[src/rtl/alu_op_sequencer.sv]
// Sequences one ALU operation at a time: drives the one-hot control word and operands for a
// per-opcode settle time, then captures the ALU result into a valid/ready response port.
module alu_op_sequencer #(
  parameter int unsigned WAIT_NARROW = 1,
  parameter int unsigned WAIT_MUL    = 2,
  parameter int unsigned WAIT_DIV    = 4
) (
  input  logic        clock_i,
  input  logic        clear_ni,
  input  logic        req_valid_i,
  output logic        req_ready_o,
  input  logic [3:0]  req_op_i,
  input  logic [31:0] req_a_i,
  input  logic [31:0] req_b_i,
  output logic [11:0] alu_control_o,
  output logic [31:0] alu_a_o,
  output logic [31:0] alu_b_o,
  input  logic [31:0] alu_zlow_i,
  input  logic [31:0] alu_zhigh_i,
  output logic        rsp_valid_o,
  input  logic        rsp_ready_i,
  output logic [31:0] rsp_lo_o,
  output logic [31:0] rsp_hi_o,
  output logic        rsp_err_o
);

  localparam int unsigned MaxWait0 = (WAIT_NARROW > WAIT_MUL) ? WAIT_NARROW : WAIT_MUL;
  localparam int unsigned MaxWait  = (MaxWait0 > WAIT_DIV) ? MaxWait0 : WAIT_DIV;
  localparam int unsigned CntW     = (MaxWait > 1) ? $clog2(MaxWait) : 1;

  localparam logic [CntW-1:0] NarrowCnt = CntW'(WAIT_NARROW - 1);
  localparam logic [CntW-1:0] MulCnt    = CntW'(WAIT_MUL - 1);
  localparam logic [CntW-1:0] DivCnt    = CntW'(WAIT_DIV - 1);

  localparam logic [3:0] OpMul  = 4'd2;
  localparam logic [3:0] OpDiv  = 4'd3;
  localparam logic [3:0] OpLast = 4'd11;

  typedef enum logic [1:0] {StIdle, StExec, StResp} state_e;

  state_e          state_q, state_d;
  logic [CntW-1:0] cnt_q, cnt_d;
  logic [11:0]     ctrl_q, ctrl_d;
  logic [31:0]     a_q, a_d;
  logic [31:0]     b_q, b_d;
  logic [3:0]      op_q, op_d;
  logic [31:0]     rsp_lo_q, rsp_lo_d;
  logic [31:0]     rsp_hi_q, rsp_hi_d;
  logic            rsp_err_q, rsp_err_d;

  logic [CntW-1:0] load_cnt;
  logic            req_bad;
  logic            op_wide;

  always_comb begin
    load_cnt = NarrowCnt;
    case (req_op_i)
      OpMul:   load_cnt = MulCnt;
      OpDiv:   load_cnt = DivCnt;
      default: load_cnt = NarrowCnt;
    endcase
  end

  // Illegal opcodes and divide-by-zero never reach the ALU.
  assign req_bad = (req_op_i > OpLast) || ((req_op_i == OpDiv) && (req_b_i == '0));
  assign op_wide = (op_q == OpMul) || (op_q == OpDiv);

  always_comb begin
    state_d   = state_q;
    cnt_d     = cnt_q;
    ctrl_d    = ctrl_q;
    a_d       = a_q;
    b_d       = b_q;
    op_d      = op_q;
    rsp_lo_d  = rsp_lo_q;
    rsp_hi_d  = rsp_hi_q;
    rsp_err_d = rsp_err_q;
    case (state_q)
      StIdle: begin
        if (req_valid_i) begin
          a_d   = req_a_i;
          b_d   = req_b_i;
          op_d  = req_op_i;
          cnt_d = load_cnt;
          if (req_bad) begin
            state_d   = StResp;
            rsp_lo_d  = '0;
            rsp_hi_d  = '0;
            rsp_err_d = 1'b1;
          end else begin
            state_d = StExec;
            ctrl_d  = 12'b1 << req_op_i;
          end
        end
      end
      StExec: begin
        if (cnt_q != '0) begin
          cnt_d = cnt_q - 1'b1;
        end else begin
          rsp_lo_d  = alu_zlow_i;
          rsp_hi_d  = op_wide ? alu_zhigh_i : '0;
          rsp_err_d = 1'b0;
          ctrl_d    = '0;
          state_d   = StResp;
        end
      end
      StResp: begin
        if (rsp_ready_i) state_d = StIdle;
      end
      default: begin
        state_d = StIdle;
        ctrl_d  = '0;
      end
    endcase
  end

  always_ff @(posedge clock_i or negedge clear_ni) begin
    if (!clear_ni) begin
      state_q   <= StIdle;
      cnt_q     <= '0;
      ctrl_q    <= '0;
      a_q       <= '0;
      b_q       <= '0;
      op_q      <= '0;
      rsp_lo_q  <= '0;
      rsp_hi_q  <= '0;
      rsp_err_q <= 1'b0;
    end else begin
      state_q   <= state_d;
      cnt_q     <= cnt_d;
      ctrl_q    <= ctrl_d;
      a_q       <= a_d;
      b_q       <= b_d;
      op_q      <= op_d;
      rsp_lo_q  <= rsp_lo_d;
      rsp_hi_q  <= rsp_hi_d;
      rsp_err_q <= rsp_err_d;
    end
  end

  assign req_ready_o   = (state_q == StIdle);
  assign rsp_valid_o   = (state_q == StResp);
  assign alu_control_o = ctrl_q;
  assign alu_a_o       = a_q;
  assign alu_b_o       = b_q;
  assign rsp_lo_o      = rsp_lo_q;
  assign rsp_hi_o      = rsp_hi_q;
  assign rsp_err_o     = rsp_err_q;

  a_ctrl_onehot: assert property (@(posedge clock_i) disable iff (!clear_ni)
    $onehot0(ctrl_q));

  a_ctrl_only_exec: assert property (@(posedge clock_i) disable iff (!clear_ni)
    (state_q != StExec) |-> (ctrl_q == '0));

  a_rsp_stable: assert property (@(posedge clock_i) disable iff (!clear_ni)
    (state_q == StResp && !rsp_ready_i) |=>
      (state_q == StResp && $stable(rsp_lo_q) && $stable(rsp_hi_q) && $stable(rsp_err_q)));

endmodule
[config.mk]
export PLATFORM = ihp-sg13g2
export DESIGN_NAME = alu_op_sequencer
export DESIGN_NICKNAME = d
export VERILOG_FILES = /design/src/rtl/alu_op_sequencer.sv
export SDC_FILE = /design/constraint.sdc
export NUM_CORES = 1
export LEC_CHECK = 0
export BUFFER_PORTS_ARGS = -buffer_cell sg13g2_buf_4
export CAP_MARGIN = 20
export CORE_MARGIN = 35
export CORE_UTILIZATION = 40
export CTS_BUF_LIST = sg13g2_buf_16
export DETAILED_ROUTE_END_ITERATION = 12
export PLACE_DENSITY = 0.79
export SLEW_MARGIN = 10
export SYNTH_ARGS = -nofsm -noshare
export SYNTH_HDL_FRONTEND = slang
export SYNTH_SLANG_ARGS = --single-unit
export TNS_END_PERCENT = 100
[constraint.sdc]
create_clock -name clock_i -period 1.2 [get_ports clock_i]
set_input_delay 0.12 -clock clock_i [delete_from_list [all_inputs] [get_ports clock_i]]
set_output_delay 0.12 -clock clock_i [all_outputs]
set_load 0.02 [all_outputs]
==> flow_summary.yaml <==
logic_synthesis:
  synth.cell_area_um2: 11250
  dominant_combinational_cell_family_by_area_after_synthesis: "simple AND/OR/NAND/NOR gates"
  yosys.area_share.xor_xnor: 0
  yosys-mux-area-fraction: 0.1065
  yosysWarnings: 1
  synthesis.area_per_instance_um2: 24.29
  synth_fp_nets: 599
  synth_cell_type_count: 30
  synth-seq-area-share: 0.6447
  yosys.area_share.simple: 0.1076
  ys_seq_elements: 148
  synthesized_area_fraction_occupied_by_ao_oa_aoi_and_oai_cells: 0.09228
  synth_cells: 463
pwr:
  power_leakage_uw: 0.7717
  total_switching_power_uw: 5909
  power.share.switching: 0.2370
  p_seq_frac: 0.409
  power.total_uw: 24940
  cellInternalPower_uw: 19030
  power.clock.fraction: 0.320
  power_per_cell_area_nw_per_um2: 1360
  max-vdd-ir-drop_mv: 13.02
  combinationalPowerShare: 0.271
floorplanning:
  initial_core_util: 0.4130
  fp.dieH_um: 237.7
  well_tap_count: 0
  placeableCoreArea_um2: 27230
  die_outline_area_um2: 56490
  die-width_um: 237.7
  pin_count: 279
  rows: 43
setup_path:
  cp.required_ns: 1.36
  timing.critical_path.slowest_cell_delay_ns: 0.19
  critPathTopFamily: "buffers and inverters"
  worst-path-stages: 9
  endpoint_kind: "flop"
  path_max_fanout: 8
  startpoint_type: "flop"
  path_cells: "nor2b_2, nand2_2, buf_1, nand2_1, o21ai_1, buf_4, buf_8, buf_2, a21o_1"
  timing_worst_setup_path_type: "reg -> reg"
  cp.arrival_ns: 1.28
  timing.reg2reg.worst_path_depth: 9
  timing.critical_path.slowest_stage_cell: "sg13g2_dfrbpq_2"
  critPathBufInv: 4
sta:
  final_period_minus_worst_setup_slack_ns: 1.114
  setup-violations-final: 0
  number_of_max_fanout_violations_in_the_final_report: 1
  post-route-worst-setup-slack_ns: 0.08550
  fin_worst_skew_ns: 0.01087
  worst-slew-pin-transition_ns: 0.2444
  timing_max_transition_violations_final: 0
  finalHoldViolCount: 0
  holdWs_ns: 0.03227
  fmaxAchievable_ghz: 0.8973
  unrepaired_setup_endpoints_after_global_routing: "true"
  period_share: 0.9287
  worst_max_slew_margin_expressed_relative_to_the_limit: 0.9025
  totalNegativeSetupSlack_ns: 0
drt:
  dr.pass1.iters: 4
  routed_wire_length_per_instance_um: 37.67
  detailedRoute.firstIterationViolations: 210
  metal3_wirelength_mm: 14.10
  drt.antenna.violating_nets: 0
  routed-via-count: 4963
  route.final.wire_length_mm: 33.79
  metal2Wirelength_mm: 19.29
  route.detailed.drc: 0
  routed_via_density: 5.533
  route.metal4.wl_um: 402
cells_and_area:
  final_nets: 1023
  fillers: 1163
  post_route_cells_drive_above_1_share: 0.4192
  insertedDiodeCount: 0
  area_growth_pct: 63.07
global_route:
  groute.usage.overall: 0.07690
  number_of_antenna_violations_at_the_first_check_in_global_routing: 0
  pin_count_of_the_biggest_net_entering_global_routing: 17
  number_of_global_route_vias_before_repair: 5509
  grt_overflow: 0
  gr-usage-metal2: 0.2012
  grt_use_metal4: 0
  metal3_global_route_usage: 0.1153
  wire_length_of_the_first_global_routing_pass_mm: 47.58
  grt-busiest-layer: "Metal2"
clock_tree:
  clock_latency_ns: 0.29
  clockBufferDepth: 3
  clkSlewWorstSetupHoldPaths_ns: 0.02
  cts_tree: "built"
  cts_num_sinks: 148
  clk_root_buffer_cell: "sg13g2_buf_16"
  cts_made_buffers: 49
  cts_max_level: 5
worst_hold_path:
  hold_path.class: "in -> reg"
  holdPathStages: 2
status:
  violations: "max-fanout violations"
  run_status: "finished with violations"
placement:
  place_worst_setup_slack_ns: -0.2096
  gpl.final_weighted_congestion: 0.5991
  hpwl_mm: 27.87
  portbufs: 278
run:
  timing.max_cap.violations: 0
-- state kept, by name (all words and copies together) (netlist names) --
name / cells
alu_a_o: 32
alu_b_o: 32
rsp_hi_o: 32
rsp_lo_o: 32
alu_control_o: 12
op_q: 3
cnt_q: 2
state_q: 2
rsp_err_o: 1
-- final timing paths --
path | startpoint | endpoint | slack [ns]
max | state_q[0]$_DFFE_PN0P_ | rsp_lo_o[10]$_DFFE_PN0P_ | 0.09
min | req_a_i[11] | alu_a_o[11]$_DFFE_PN0P_ | 0.03
max reg2reg | state_q[0]$_DFFE_PN0P_ | rsp_lo_o[10]$_DFFE_PN0P_ | 0.09
min reg2reg | rsp_err_o$_DFFE_PN0P_ | rsp_err_o$_DFFE_PN0P_ | 0.29
max in group asynchronous | clear_ni | alu_a_o[31]$_DFFE_PN0P_ | 0.63
min in group asynchronous | clear_ni | cnt_q[0]$_DFFE_PN0P_ | 0.18
-- timing repair --
item,in CTS,in global routing
resized for setup,2,7
hold buffers,9,7
setup buffers,3,3
setup endpoints to repair,3,45
endpoints found under the hold margin,9,7
pin swaps,2,4
-- power groups by stage --
stage | clock network [uW] | registers [uW] | logic [uW]
after floorplan | 0 | 11100 | 2340
after global placement | 0 | 10200 | 6610
after detailed placement | 0 | 10200 | 6720
after CTS | 8060 | 10200 | 6780
after global routing | 8280 | 10400 | 7160
final | 7980 | 10200 | 6750
-- per-stage QoR --
step                  util  cell area [um^2]  std cells
detailed placement  0.5768             15710        814
CTS                 0.6673             18170        887
floorplan                -             11250        463
finish              0.6735             18340        897
global placement    0.5768             15710        814
global route        0.6735             18340        897
-- synthesized netlist by cell type --
| library cell | number | area [um^2] |
|---|---|---|
| sg13g2_dfrbpq_1 | 148 | 7250 |
| sg13g2_and2_1 | 68 | 616.9 |
| sg13g2_mux2_1 | 66 | 1198 |
| sg13g2_a21o_1 | 65 | 825.6 |
| sg13g2_nand2_1 | 31 | 225.0 |
| sg13g2_o21ai_1 | 17 | 154.2 |
| sg13g2_buf_1 | 12 | 87.09 |
| sg13g2_buf_16 | 6 | 272.2 |
| sg13g2_nor4_1 | 5 | 54.43 |
| sg13g2_buf_2 | 4 | 36.29 |
| sg13g2_buf_8 | 4 | 94.35 |
| sg13g2_nor4_2 | 4 | 87.09 |
| sg13g2_buf_4 | 3 | 43.55 |
| sg13g2_inv_1 | 3 | 16.33 |
| sg13g2_nor2_1 | 3 | 21.77 |
| sg13g2_nor2_2 | 3 | 32.66 |
| sg13g2_nor2b_1 | 3 | 27.22 |
| sg13g2_a21oi_1 | 2 | 18.14 |
| sg13g2_a221oi_1 | 2 | 29.03 |
| sg13g2_nand2b_1 | 2 | 18.14 |
| sg13g2_nand3_1 | 2 | 18.14 |
| sg13g2_nand3b_1 | 2 | 25.40 |
| sg13g2_a22oi_1 | 1 | 10.85 |
| sg13g2_and2_2 | 1 | 10.89 |
| sg13g2_and3_1 | 1 | 12.70 |
| sg13g2_nand2_2 | 1 | 10.89 |
| sg13g2_nand4_1 | 1 | 10.89 |
| sg13g2_nor2b_2 | 1 | 12.70 |
| sg13g2_nor3_1 | 1 | 9.072 |
| sg13g2_nor3_2 | 1 | 16.33 |
-- cells in the final DEF (no fill, tap or decap) --
cell type,instances
sg13g2_nand2_1,31
sg13g2_o21ai_1,17
sg13g2_a21oi_1,2
sg13g2_nand2b_1,2
sg13g2_buf_1,74
sg13g2_inv_1,15
sg13g2_nor2_1,3
sg13g2_nor4_2,4
sg13g2_and3_1,1
sg13g2_dfrbpq_2,3
sg13g2_and2_2,2
sg13g2_nand4_1,1
sg13g2_a221oi_1,2
sg13g2_and2_1,67
sg13g2_nor4_1,5
sg13g2_dlygate4sd3_1,16
sg13g2_nand2_2,1
sg13g2_nor3_2,1
sg13g2_mux2_1,66
sg13g2_nor3_1,1
sg13g2_buf_4,286
sg13g2_dfrbpq_1,145
sg13g2_buf_8,10
sg13g2_a21o_1,65
sg13g2_nor2b_2,1
sg13g2_nand3_1,2
sg13g2_nor2b_1,3
sg13g2_buf_2,16
sg13g2_nor2_2,3
sg13g2_buf_16,49
sg13g2_nand3b_1,2
sg13g2_a22oi_1,1
-- worst reg2reg max path, stage delays in order, from the launching register on --
cell             delay, ns
sg13g2_dfrbpq_2       0.19
sg13g2_nor2b_2        0.12
sg13g2_nand2_2        0.09
sg13g2_buf_1          0.08
sg13g2_nand2_1        0.05
sg13g2_o21ai_1        0.05
sg13g2_buf_4          0.11
sg13g2_buf_8          0.10
sg13g2_buf_2          0.09
sg13g2_a21o_1         0.12
-- kinds of logic after synthesis --
family | Yosys count
buffers and inverters | 32
and+or+nand+nor | 130
AOI/OAI and AO/OA | 87
muxes | 66
DFF | 148
-- metal layers --
layer / part of all wire / up-vias
Metal3: 0.42 / 43
Metal2: 0.57 / 2338
Metal5: 0 / -
Metal1: - / 2582
Metal4: 0.012 / 0
-- layout make-up --
type,instances,area [um^2],area share
Multi-Input combinational cell,283,3447,0.1880
Clock inverter,12,65.32,0.003562
Timing Repair Buffer,402,5331,0.2907
Clock buffer,49,2223,0.1212
Sequential cell,148,7256,0.3957
Inverter,3,16.33,0.0008905
Note: power is estimated with default switching activity, not from simulation.
